`config.mk`:
```
export PLATFORM = asap7
export DESIGN_NAME = hazard_ctrl
export DESIGN_NICKNAME = d
export VERILOG_FILES = /design/src/rtl/pipe_ctrl_pkg.sv /design/src/rtl/hazard_detect.sv /design/src/rtl/hazard_ctrl.sv
export SDC_FILE = /design/constraint.sdc
export NUM_CORES = 1
export LEC_CHECK = 0
export ABC_AREA = 1
export BUFFER_PORTS_ARGS = -buffer_cell BUFx4_ASAP7_75t_R
export CAP_MARGIN = 15
export CORE_MARGIN = 1
export CORE_UTILIZATION = 30
export CORNER = WC
export DETAILED_ROUTE_END_ITERATION = 16
export HOLD_SLACK_MARGIN = 10.0
export PLACE_DENSITY = 0.52
export SYNTH_ARGS = -nofsm -noshare
export SYNTH_HDL_FRONTEND = slang
export SYNTH_SLANG_ARGS = --single-unit
```
`constraint.sdc`:
```
# times in ps, capacitances in fF
create_clock -name clk -period 642 [get_ports clk]
set_input_delay 128.4 -clock clk [delete_from_list [all_inputs] [get_ports clk]]
set_output_delay 128.4 -clock clk [all_outputs]
set_load 1 [all_outputs]
```
`src/rtl/pipe_ctrl_pkg.sv`:
```
// Shared types and constants for the pipeline sequencing controller.
package pipe_ctrl_pkg;

    typedef enum logic [1:0] {
        RUN      = 2'd0,
        LU_STALL = 2'd1,
        MEM_WAIT = 2'd2
    } hz_state_t;

    // sll $0,$0,0 encodes as all zeros.
    localparam logic [31:0] NOP      = 32'h0000_0000;
    localparam logic [4:0]  REG_ZERO = 5'd0;

endpackage

```
`src/rtl/hazard_detect.sv`:
```
// Combinational load-use hazard detector: a load in EX whose destination
// is read by the instruction in ID.
module hazard_detect
    import pipe_ctrl_pkg::*;
(
    input  logic       memread,
    input  logic [4:0] ex_rt,
    input  logic [4:0] rs,
    input  logic [4:0] rt,
    input  logic       uses_rt,
    output logic       lu_hazard
);

    // $zero never carries a real dependency, even when a load targets it.
    assign lu_hazard = memread && (ex_rt != REG_ZERO) &&
                       ((ex_rt == rs) || (uses_rt && (ex_rt == rt)));

endmodule

```
`src/rtl/hazard_ctrl.sv`:
```
// Pipeline sequencing controller: load-use bubbles, MEM-stage redirects and
// data-memory freezes, with stall and redirect performance counters.
module hazard_ctrl
    import pipe_ctrl_pkg::*;
#(
    parameter int LU_STALL_CYC = 1,
    parameter int CNT_W        = 32
) (
    input  logic             clk,
    input  logic             rst_n,
    input  logic [4:0]       id_rs,
    input  logic [4:0]       id_rt,
    input  logic             id_uses_rt,
    input  logic             idex_memread,
    input  logic [4:0]       idex_rt,
    input  logic             exmem_branch_taken,
    input  logic             exmem_jump,
    input  logic             dmem_req,
    input  logic             dmem_ready,
    output logic             pc_we,
    output logic             ifid_we,
    output logic             ifid_flush,
    output logic             idex_we,
    output logic             idex_bubble,
    output logic             exmem_we,
    output logic             exmem_bubble,
    output logic             busy,
    output logic [CNT_W-1:0] stall_cnt,
    output logic [CNT_W-1:0] flush_cnt
);

    localparam logic [1:0] LU_RELOAD = 2'(LU_STALL_CYC - 1);

    hz_state_t  state, state_next;
    logic [1:0] lu_cnt, lu_cnt_next;
    logic       lu_hazard, redirect, mem_wait;

    hazard_detect u_detect (
        .memread   (idex_memread),
        .ex_rt     (idex_rt),
        .rs        (id_rs),
        .rt        (id_rt),
        .uses_rt   (id_uses_rt),
        .lu_hazard (lu_hazard)
    );

    assign redirect = exmem_branch_taken | exmem_jump;
    assign mem_wait = dmem_req & ~dmem_ready;
    assign busy     = (state != RUN);

    always_comb begin
        pc_we        = 1'b1;
        ifid_we      = 1'b1;
        ifid_flush   = 1'b0;
        idex_we      = 1'b1;
        idex_bubble  = 1'b0;
        exmem_we     = 1'b1;
        exmem_bubble = 1'b0;
        state_next   = state;
        lu_cnt_next  = lu_cnt;

        if (state == LU_STALL) begin
            if (mem_wait) begin
                // Freeze without consuming a bubble; the stall resumes after.
                {pc_we, ifid_we, idex_we, exmem_we} = 4'b0000;
            end else if (redirect) begin
                ifid_flush   = 1'b1;
                idex_bubble  = 1'b1;
                exmem_bubble = 1'b1;
                state_next   = RUN;
                lu_cnt_next  = 2'd0;
            end else begin
                pc_we       = 1'b0;
                ifid_we     = 1'b0;
                idex_bubble = 1'b1;
                if (lu_cnt <= 2'd1) begin
                    state_next  = RUN;
                    lu_cnt_next = 2'd0;
                end else begin
                    lu_cnt_next = lu_cnt - 2'd1;
                end
            end
        end else if ((state == RUN && mem_wait) || (state == MEM_WAIT && !dmem_ready)) begin
            {pc_we, ifid_we, idex_we, exmem_we} = 4'b0000;
            state_next = MEM_WAIT;
        end else begin
            // RUN, or the ready cycle of MEM_WAIT where a held redirect lands.
            state_next = RUN;
            if (redirect) begin
                ifid_flush   = 1'b1;
                idex_bubble  = 1'b1;
                exmem_bubble = 1'b1;
            end else if (lu_hazard) begin
                pc_we       = 1'b0;
                ifid_we     = 1'b0;
                idex_bubble = 1'b1;
                if (LU_STALL_CYC > 1) begin
                    state_next  = LU_STALL;
                    lu_cnt_next = LU_RELOAD;
                end
            end
        end
    end

    always_ff @(posedge clk or negedge rst_n) begin
        if (!rst_n) begin
            state     <= RUN;
            lu_cnt    <= 2'd0;
            stall_cnt <= '0;
            flush_cnt <= '0;
        end else begin
            state  <= state_next;
            lu_cnt <= lu_cnt_next;
            if (!pc_we)
                stall_cnt <= stall_cnt + CNT_W'(1);
            if (ifid_flush)
                flush_cnt <= flush_cnt + CNT_W'(1);
        end
    end

endmodule

```
**Yosys cells after proc, flatten, opt, wreduce, memory -nomap -nowiden**

Cells that the tools add are included.

- Bits in registers: 68
- Output and inout port bits: 72
- Logic and storage cells: 53

- Add/sub/neg operators: 3
- Magnitude comparators: 1
- Equality and inequality tests: 6
- Muxes and demuxes: 22
- Bitwise operators: 4
- Reduce and logical (&&, ||, !) cells: 13

Operators by type and width:

| kind | count |
|---|---|
| adder 32 x 1 -> 32 bit (second input constant) | 2 |
| 2-to-1 mux 1 bit | 15 |
| 2-to-1 mux 2 bit | 7 |
| equality test 5 bit | 2 |
| logical AND 1 bit | 5 |
| nonzero test 5 bit | 1 |
| AND reduction 2 bit | 2 |
| != test 3 x 2 -> 1 bit (second input constant) | 1 |
| equality test 2 x 1 -> 1 bit (second input constant) | 1 |
| equality test 2 bit (second input constant) | 1 |
| less-or-equal comparator 2 x 1 -> 1 bit (second input constant) | 1 |
| zero test 2 bit | 1 |
| logical OR 1 bit | 2 |
| != test 2 bit (second input constant) | 1 |
| NOT 1 bit | 2 |
| nonzero test 2 bit | 1 |
| subtractor 2 x 1 -> 2 bit (second input constant) | 1 |
| AND 1 bit | 1 |
| zero test 1 bit | 1 |
| OR 1 bit | 1 |

**Depth between registers and ports, before layout**

Gate-level depths: netlist (run 1).

- Depth in word-level cells: 8
- Mapped depth: 10
- Depth with buffers taken out: 8

**Cells and area by module**

A second synthesis (run 1) with hierarchy kept.

- Cell total of the unflattened synthesis: 480
- Area total of the unflattened synthesis: 65.595 µm²

By module, submodules not included:

| module | times used | cells each | area each (µm²) |
|---|---|---|---|
| hazard_ctrl | 1 | 458 | 62.650 |
| hazard_detect | 1 | 22 | 2.945 |

**Worst setup path after synthesis (run 1)**

Ideal clock, no wire load.

- Path kind: input port to output port
- From: input idex_rt[3]
- To: output pc_we
- Data arrival time: 414.6 ps
- Setup slack: 99.0 ps
- Cell stages on the path: 7
- Buffers on the path: 1
- Cells stage by stage: XOR2x1 > NOR2x1 > AND3x1 > OAI21x1 > NAND2x2 > NAND2x2 > BUFx2

- Cells in the longest elaborated chain, start to end: 8

Ends and longest elaborated chain:

| element | RTL line | source |
|---|---|---|
| from (decl) | hazard_ctrl.sv:15 | `input logic [4:0] idex_rt,` |
| equality test 5 bit | hazard_detect.sv:16 | `((ex_rt == rs) \|\| (uses_rt && (ex_rt == rt)));` |
| logical AND 1 bit | hazard_detect.sv:16 |  |
| logical OR 1 bit | hazard_detect.sv:16 |  |
| logical AND 1 bit * | hazard_detect.sv:15 | `assign lu_hazard = memread && (ex_rt != REG_ZERO) &&` |
| 2-to-1 mux 1 bit * (4 in a row) | - |  |
| to (decl) | hazard_ctrl.sv:20 | `output logic pc_we,` |

Mark *: on every way between the ends. The rest lies on a longest branch, timed or not.

**Worst setup path after layout (run 1)**

- From: register state[1]
- To: output ifid_we

- Cells in the longest elaborated chain, start to end: 5

Ends and longest elaborated chain:

| element | RTL line | source |
|---|---|---|
| from (decl) | hazard_ctrl.sv:34 | `hz_state_t state, state_next;` |
| from (signal assigned) | hazard_ctrl.sv:112 | `state <= state_next;` |
| equality test 2 bit or zero test 2 bit (tied branches) | hazard_ctrl.sv:83 | `end else if ((state == RUN && mem_wait) \|\| (state == MEM_WAIT && !dmem_ready)) begin` |
| logical AND 1 bit | hazard_ctrl.sv:83 |  |
| logical OR 1 bit | hazard_ctrl.sv:83 |  |
| 2-to-1 mux 1 bit | hazard_ctrl.sv:83 |  |
| 2-to-1 mux 1 bit * | hazard_ctrl.sv:62 | `if (state == LU_STALL) begin` |
| to (decl) | hazard_ctrl.sv:21 | `output logic ifid_we,` |

Marked as above.

==> results.json, run 1 <==
{
  "outcome": "completed",
  "dieWidth_um": 16.8,
  "dp_cells": 748,
  "ys_seq_area_frac": 0.377,
  "drt_wl_total_um": 1360,
  "io_buffers": 94,
  "postSynthAreaPerCell_um2": 0.134,
  "hold_depth": 3,
  "min_from": "dmem_ready",
  "clk_pin_slew_ps": 33,
  "drc": 0,
  "antennaDiodeCount": 0,
  "grt_max_degree": 66,
  "vdd_drop_max_uv": 1270,
  "wl_m4_um": 89,
  "syn_area_um2": 65.3,
  "crit_start": "state[1]$_DFF_PN0_",
  "p_int_uw": 228,
  "initial_core_util": 0.305,
  "wl_per_cell_um": 1.78,
  "final-setup-viol-count": 0,
  "postCtsHoldBufs": 0,
  "grt_pass1_wl_um": 2170,
  "cp-start-kind": "flop",
  "p_clk_frac": 0.209,
  "arrival_ps": 468,
  "finalHoldViolations": 0,
  "crit_fanout": 13,
  "clock_sinks": 65,
  "layout_common_cells": "BUFx4, INVx1, NAND2x1",
  "fin_skew_ps": 6.20,
  "synth_cell_type_count": 29,
  "p_seq_frac": 0.353,
  "crit_required_ps": 514,
  "placementRows": 54,
  "nNetsFinal": 674,
  "fmax_mhz": 1680,
  "drv_cap": 0,
  "insertion_delay_ps": 93,
  "place.gp.congestion": 0.544,
  "leakagePower_nw": 899,
  "hpwl_um": 1070,
  "fillCellCount": 1078,
  "rsz0062_at_grt": "no",
  "htreeDepth": 3,
  "grt_use_total": 0.0606,
  "crit_path_end_kind": "primary output",
  "via_per_inst": 5.80,
  "syn2layout_area_growth_pct": 26.0,
  "final_max_slew_viol_count": 0,
  "cts_tree": "done",
  "core_area_um2": 214,
  "die_area_um2": 281,
  "clockBufferDepth": 2,
  "tightest_slew_ps": 255,
  "post-route-period-util": 0.928,
  "die_height_um": 16.8,
  "power_density_mw_per_mm2": 4410,
  "cts_root_buf": "BUFx4",
  "crit_type": "reg -> out",
  "rr_endpoint": "stall_cnt[21]$_DFFE_PN0N_",
  "fin_cells": 763,
  "drive_gt1_frac": 0.301,
  "rr_startpoint": "stall_cnt[0]$_DFFE_PN0N_",
  "ff2ff_setup_slack_ps": 168,
  "cts_made_buffers": 9,
  "slew_headroom": 0.203,
  "grt_pass1_vias": 4325,
  "drtIter0Drc": 64,
  "pwr-share-comb": 0.438,
  "setup-tns-final_ps": 0,
  "m3_length_um": 665,
  "drt_pre_antenna_iters": 3,
  "ys_seq_elements": 65,
  "cts_setup_buffers": 0,
  "ys_warn_count": 1,
  "num_io_pins": 95,
  "holdPathEnd": "state[1]$_DFF_PN0_",
  "switching_share": 0.369,
  "r2r_cells": 7,
  "gr-total-overflow": 0,
  "layout_commonest_cell": "BUFx4",
  "cts-resized-gates": 0,
  "synth_cells": 488,
  "power.net_switching_uw": 134,
  "period_needed_ps": 596,
  "vias": 4423,
  "ant_nets": 0,
  "hp-class": "in -> reg",
  "routedLengthm2_um": 555
}
-- synth_stat cells --
cell | number | area, um2
NOR2x1 | 63 | 5.51
NAND2x1 | 66 | 5.77
OR3x1 | 4 | 0.350
OAI21x1 | 15 | 1.75
INVx2 | 3 | 0.175
XNOR2x2 | 1 | 0.160
BUFx6f | 1 | 0.146
INVx1 | 88 | 3.85
XOR2x1 | 5 | 0.875
NOR2x2 | 2 | 0.292
AND4x1 | 6 | 0.612
DFFASRHQNx1 | 65 | 24.6
AND5x1 | 2 | 0.233
BUFx2 | 5 | 0.365
XNOR2x1 | 5 | 0.875
OA21x2 | 8 | 0.816
BUFx4f | 1 | 0.117
NAND2x2 | 2 | 0.292
AND3x1 | 27 | 2.36
NOR3x1 | 12 | 1.92
BUFx3 | 3 | 0.262
NAND3x1 | 17 | 2.73
OA22x2 | 1 | 0.146
AOI21x1 | 14 | 1.63
TIEHIx1 | 1 | 0.0437
XOR2x2 | 43 | 6.90
OR2x2 | 1 | 0.0875
AND2x2 | 22 | 1.92
AO21x1 | 5 | 0.437
-- registers in the layout, summed over array words and instances (netlist names) --
name and cells:
state 1, stall_cnt 32, flush_cnt 32
-- logic make-up (layout without fill, tap and decap cells) --
family | count (synthesis) | in the layout | synth area share
xor+xnor | 54 | 54 | 0.135
other cells | 1 | 65 | 0.000670
compound gates | 43 | 43 | 0.0733
buf+inv | 101 | 204 | 0.0753
flops | 65 | 65 | 0.377
simple gates | 224 | 224 | 0.338
-- through the flow --
stage,cell area [um2],hold slack (ps),power [mW],util,setup slack (ps)
4_1_cts,82.2,80.2,0.368,0.384,39.4
6_report,82.2,83.9,0.363,0.384,45.9
2_1_floorplan,68.1,88.3,0.236,-,99.0
3_5_place_dp,80.3,92.4,0.291,0.375,75.7
5_1_grt,82.2,76.8,0.379,0.384,19.5
3_3_place_gp,80.3,93.2,0.290,0.375,76.9
-- power by group through the flow --
stage | Clock [mW] | Sequential, mW | Combinational (mW)
final | 0.0760 | 0.128 | 0.159
after global routing | 0.0810 | 0.130 | 0.168
after global placement | 0 | 0.130 | 0.160
after floorplan | 0 | 0.127 | 0.109
after CTS | 0.0786 | 0.128 | 0.161
after detailed placement | 0 | 0.130 | 0.161
-- cell type report --
type                       count  area (um2)  share of cell area
tie                           65        2.84              0.0346
sequential                    65        24.6               0.300
clock buffer                  13        1.71              0.0207
inverter                      91        4.04              0.0491
timing repair buffer          98        9.96               0.121
tap                          108        3.15              0.0383
multi-input combinational    321        35.7               0.434
clock inverter                 2       0.204             0.00248
-- layer usage --
metal / part of all wire / global-route usage / vias up
M1: - / - / 1735
M2: 0.41 / 0.136 / 2449
M3: 0.49 / 0.121 / 176
M4: 0.065 / 0.0213 / 63
M5: 0.037 / 0.0187 / 0
M6: 0 / 0 / 0
M7: 0 / 0 / -
-- worst max-delay path: stages, from the launching register on --
cell and delay [ps]:
DFFASRHQNx1 90, INVx2 15, OA21x2 53, NOR2x2 49, INVx2 55, NAND2x2 56, BUFx4 53
-- worst max-delay path by stage --
stage	depth (start not counted)	slack [ps]	to
floorplan	7	99	pc_we
global placement	9	77	stall_cnt[7]$_DFFE_PN0N_
detailed placement	8	76	ifid_we
CTS	6	39	ifid_we
global route	6	20	ifid_we
finish	6	46	ifid_we
Note: power is estimated with default switching activity, not from simulation.
==> inputs of run 2 (changes only) <==
--- a/config.mk
+++ b/config.mk
@@ -8,6 +8,7 @@
 export ABC_AREA = 1
 export BUFFER_PORTS_ARGS = -buffer_cell BUFx4_ASAP7_75t_R
 export CAP_MARGIN = 15
+export CORE_ASPECT_RATIO = 1.4
 export CORE_MARGIN = 1
 export CORE_UTILIZATION = 30
 export CORNER = WC
==> run 2 against run 1 <==
Net effect: maximum frequency grew 1.8%; hold slack got worse by 16 ps; critical path depth is the same; cell area rose by 0.69%; flip-flop and latch count is the same; wire length is 4.3% higher; setup slack better by 10 ps; die area increased by 0.30%; first-iteration DRC count down 16%; via count up 1.0%; sequential share of layout area shrank 0.21 points; clock skew is 0.71 ps higher.
==> results.json, run 2 (synthesized netlist as in run 1, its figures left out) <==
{
  "hpwl_um": 1150,
  "io_buffers": 94,
  "hp-class": "in -> async",
  "finalHoldViolations": 0,
  "dp_cells": 770,
  "ff2ff_setup_slack_ps": 154,
  "postCtsHoldBufs": 0,
  "final-setup-viol-count": 0,
  "fin_skew_ps": 6.91,
  "layout_commonest_cell": "BUFx4",
  "cp-start-kind": "flop",
  "outcome": "completed",
  "grt_pass1_vias": 4377,
  "core_area_um2": 215,
  "slew_headroom": 0.318,
  "post-route-period-util": 0.912,
  "drtIter0Drc": 54,
  "num_io_pins": 95,
  "crit_required_ps": 514,
  "crit_path_end_kind": "primary output",
  "via_per_inst": 5.69,
  "leakagePower_nw": 896,
  "largestRegisters": "flush_cnt (32), stall_cnt (32), state (1)",
  "period_needed_ps": 586,
  "rsz0062_at_grt": "no",
  "clk_pin_slew_ps": 32,
  "crit_type": "reg -> out",
  "ant_nets": 0,
  "syn2layout_area_growth_pct": 26.8,
  "setup-tns-final_ps": 0,
  "drt_wl_total_um": 1420,
  "die_area_um2": 281,
  "grt_max_degree": 54,
  "fmax_mhz": 1710,
  "gr-total-overflow": 0,
  "die_height_um": 19.5,
  "drc": 0,
  "rr_endpoint": "stall_cnt[30]$_DFFE_PN0N_",
  "power_density_mw_per_mm2": 4350,
  "antennaDiodeCount": 0,
  "rr_startpoint": "stall_cnt[0]$_DFFE_PN0N_",
  "clockBufferDepth": 2,
  "r2r_cells": 8,
  "arrival_ps": 457,
  "fin_cells": 785,
  "htreeDepth": 3,
  "initial_core_util": 0.304,
  "vdd_drop_max_uv": 1120,
  "dieWidth_um": 14.5,
  "final_max_slew_viol_count": 0,
  "vias": 4468,
  "place.gp.congestion": 0.543,
  "crit_fanout": 18,
  "cts_made_buffers": 9,
  "nNetsFinal": 676,
  "crit_start": "state[1]$_DFF_PN0_",
  "grt_pass1_wl_um": 2260,
  "drt_pre_antenna_iters": 3,
  "critPathMaxStageDelay_ps": 95,
  "insertion_delay_ps": 94,
  "drv_cap": 0,
  "layout_common_cells": "BUFx4, INVx1, NAND2x1",
  "clock_sinks": 65,
  "worst_path_max_delay_cell": "DFFASRHQNx1",
  "drive_gt1_frac": 0.303,
  "cts_tree": "done",
  "wl_per_cell_um": 1.81,
  "cts_root_buf": "BUFx4",
  "cts-resized-gates": 0,
  "fin_util": 0.386,
  "tightest_slew_ps": 218,
  "grt_use_total": 0.0642,
  "crit_chain": "INVx2 > OA21x2 > NOR2x2 > BUFx3 > AO21x1 > BUFx4",
  "fillCellCount": 1140,
  "cts_setup_buffers": 0,
  "placementRows": 64
}
-- run 2: area by class of cell --
class / instances / area [um2] / share of cell area
Multi-Input combinational cell: 321 / 35.7 / 0.431
Sequential cell: 65 / 24.6 / 0.298
Timing Repair Buffer: 100 / 10.0 / 0.121
Inverter: 91 / 4.04 / 0.0488
Tap cell: 128 / 3.73 / 0.0451
Tie cell: 65 / 2.84 / 0.0343
Clock buffer: 14 / 1.72 / 0.0208
Clock inverter: 1 / 0.0875 / 0.00106
-- run 2: metrics by stage --
step	setup WS [ps]	area (um2)	hold WS [ps]	power (mW)
2_1_floorplan	99.0	68.1	88.3	0.236
3_3_place_gp	83.1	81.0	93.0	0.291
3_5_place_dp	78.1	81.0	93.4	0.292
4_1_cts	47.7	82.8	68.8	0.365
5_1_grt	28.5	82.8	64.0	0.377
6_report	56.2	82.8	67.6	0.360
-- run 2: worst max-delay path by stage --
stage / to / slack [ps] / cells past startpoint
floorplan: pc_we / 99 / 7
global route: idex_bubble / 29 / 6
global placement: stall_cnt[9]$_DFFE_PN0N_ / 83 / 9
detailed placement: stall_cnt[9]$_DFFE_PN0N_ / 78 / 9
CTS: idex_bubble / 48 / 6
finish: idex_bubble / 56 / 6
-- run 2: critical path: cells and delay by family (launching register included) --
| family | cells | cell delay (ps) |
|---|---|---|
| DFF | 1 | 95 |
| buffers and inverters | 3 | 129 |
| AOI/OAI and AO/OA | 2 | 97 |
| and+or+nand+nor | 1 | 37 |
-- run 2: layer usage --
| layer | wire length (um) | global-route usage | up-vias |
|---|---|---|---|
| M7 | 0 | 0 | - |
| M6 | 0 | 0 | 0 |
| M5 | 49 | 0.0246 | 0 |
| M4 | 96 | 0.0224 | 50 |
| M3 | 766 | 0.140 | 198 |
| M2 | 505 | 0.124 | 2483 |
| M1 | - | - | 1737 |
-- run 2: report_power, final --
group	switching [mW]	internal, mW
logic	0.0768	0.0823
registers	0.0224	0.105
clock network	0.0334	0.0387
==> inputs of run 3 (changes only) <==
--- a/config.mk
+++ b/config.mk
@@ -10,11 +10,12 @@
 export CAP_MARGIN = 15
 export CORE_ASPECT_RATIO = 1.4
 export CORE_MARGIN = 1
-export CORE_UTILIZATION = 30
+export CORE_UTILIZATION = 55
 export CORNER = WC
 export DETAILED_ROUTE_END_ITERATION = 16
 export HOLD_SLACK_MARGIN = 10.0
-export PLACE_DENSITY = 0.52
+export PLACE_DENSITY = 0.82
+export REMOVE_ABC_BUFFERS = 1
 export SYNTH_ARGS = -nofsm -noshare
 export SYNTH_HDL_FRONTEND = slang
 export SYNTH_SLANG_ARGS = --single-unit
==> run 3 against run 2 <==
Net effect: sequential share of layout area increased by 0.46 points; die area down 41%; non-clock buffer count shrank 1; setup slack gained 20 ps.
==> results.json, run 3 (synthesized netlist as in run 1, its figures left out) <==
{
  "drt_wl_total_um": 1210,
  "fmax_mhz": 1770,
  "fin_cells": 751,
  "clock_sinks": 65,
  "dieWidth_um": 11.2,
  "num_io_pins": 95,
  "power_density_mw_per_mm2": 4300,
  "p_clk_frac": 0.183,
  "rr_startpoint": "stall_cnt[0]$_DFFE_PN0N_",
  "crit_required_ps": 514,
  "insertion_delay_ps": 92,
  "initial_core_util": 0.560,
  "via_per_inst": 5.96,
  "grt_pass1_wl_um": 2000,
  "crit_type": "reg -> out",
  "drive_gt1_frac": 0.303,
  "postCtsHoldBufs": 0,
  "drc": 0,
  "dp_cells": 735,
  "ant_nets": 0,
  "antennaDiodeCount": 0,
  "post-route-period-util": 0.881,
  "switching_share": 0.385,
  "hpwl_um": 984,
  "drt_pre_antenna_iters": 4,
  "htreeDepth": 3,
  "vdd_drop_max_uv": 1320,
  "crit_fanout": 14,
  "setup-tns-final_ps": 0,
  "leakagePower_nw": 890,
  "final-setup-viol-count": 0,
  "wl_per_cell_um": 1.61,
  "p_seq_frac": 0.364,
  "drv_cap": 0,
  "hold_slack_ps": 75.9,
  "largestRegisters": "flush_cnt (32), stall_cnt (32), state (1)",
  "power.net_switching_uw": 135,
  "cts_root_buf": "BUFx4",
  "pwr-share-comb": 0.453,
  "crit_path_end_kind": "primary output",
  "die_area_um2": 167,
  "tightest_slew_ps": 248,
  "grt_use_total": 0.0916,
  "total_power_uw": 351,
  "vias": 4476,
  "place.gp.congestion": 0.532,
  "arrival_ps": 437,
  "finalHoldViolations": 0,
  "grt_pass1_vias": 4433,
  "cts-resized-gates": 0,
  "cp-start-kind": "flop",
  "placementRows": 47,
  "grt_max_degree": 66,
  "nNetsFinal": 675,
  "drtIter0Drc": 52,
  "outcome": "completed",
  "clk_pin_slew_ps": 34,
  "cts_setup_buffers": 0,
  "gr-total-overflow": 0,
  "hp-class": "in -> async",
  "final_max_slew_viol_count": 0,
  "syn2layout_area_growth_pct": 24.9,
  "crit_start": "state[1]$_DFF_PN0_",
  "clockBufferDepth": 2,
  "p_int_uw": 215,
  "core_area_um2": 116,
  "rsz0062_at_grt": "no",
  "cts_tree": "done",
  "layout_commonest_cell": "BUFx4",
  "cts_made_buffers": 9,
  "io_buffers": 94,
  "layout_common_cells": "BUFx4, INVx1, NAND2x1",
  "die_height_um": 14.9,
  "slew_headroom": 0.225,
  "period_needed_ps": 565,
  "fin_skew_ps": 6.00
}
[run 3: worst max-delay path, cell delays in order, from the launching register on]
cell and delay, ps:
DFFASRHQNx1 97, INVx2 18, OA21x2 50, NOR2x2 34, INVx2 57, NAND2x2 36, BUFx4 50
[run 3: power groups by stage]
stage	registers (mW)	clock network, mW	logic [mW]
after detailed placement	0.130	0	0.159
after floorplan	0.127	0	0.108
after global placement	0.129	0	0.158
after global routing	0.129	0.0681	0.167
final	0.128	0.0643	0.159
after CTS	0.128	0.0649	0.160
[run 3: area by class of cell]
type	instances	area (um2)
Timing Repair Buffer	99	9.97
Sequential cell	65	24.6
Fill cell	626	35.0
Inverter	91	4.04
Clock buffer	10	1.09
Tap cell	94	2.74
Tie cell	65	2.84
Multi-Input combinational cell	321	35.7
Clock inverter	6	0.510
[run 3: worst paths after layout]
path	depth (start not counted)	endpoint	slack [ps]
max in group asynchronous	1	flush_cnt[13]$_DFFE_PN0P_	494
max reg2reg	8	stall_cnt[28]$_DFFE_PN0N_	169
min reg2reg	1	flush_cnt[15]$_DFFE_PN0P_	93
max	6	ifid_we	77
min	1	flush_cnt[31]$_DFFE_PN0P_	76
min in group clk	3	state[1]$_DFF_PN0_	82
[run 3: metrics by stage]
step	setup WS [ps]	utilization	cell area [um2]
2_1_floorplan	-11.1	-	67.2
3_3_place_gp	85.0	0.686	79.9
3_5_place_dp	75.5	0.686	79.9
4_1_cts	70.6	0.700	81.5
5_1_grt	57.5	0.700	81.5
6_report	76.5	0.700	81.5
[run 3: routing by layer]
metal	global-route usage	wire (um)
M2	0.178	388
M3	0.199	649
M4	0.0323	111
M5	0.0352	58
M6	0	0
M7	0	0
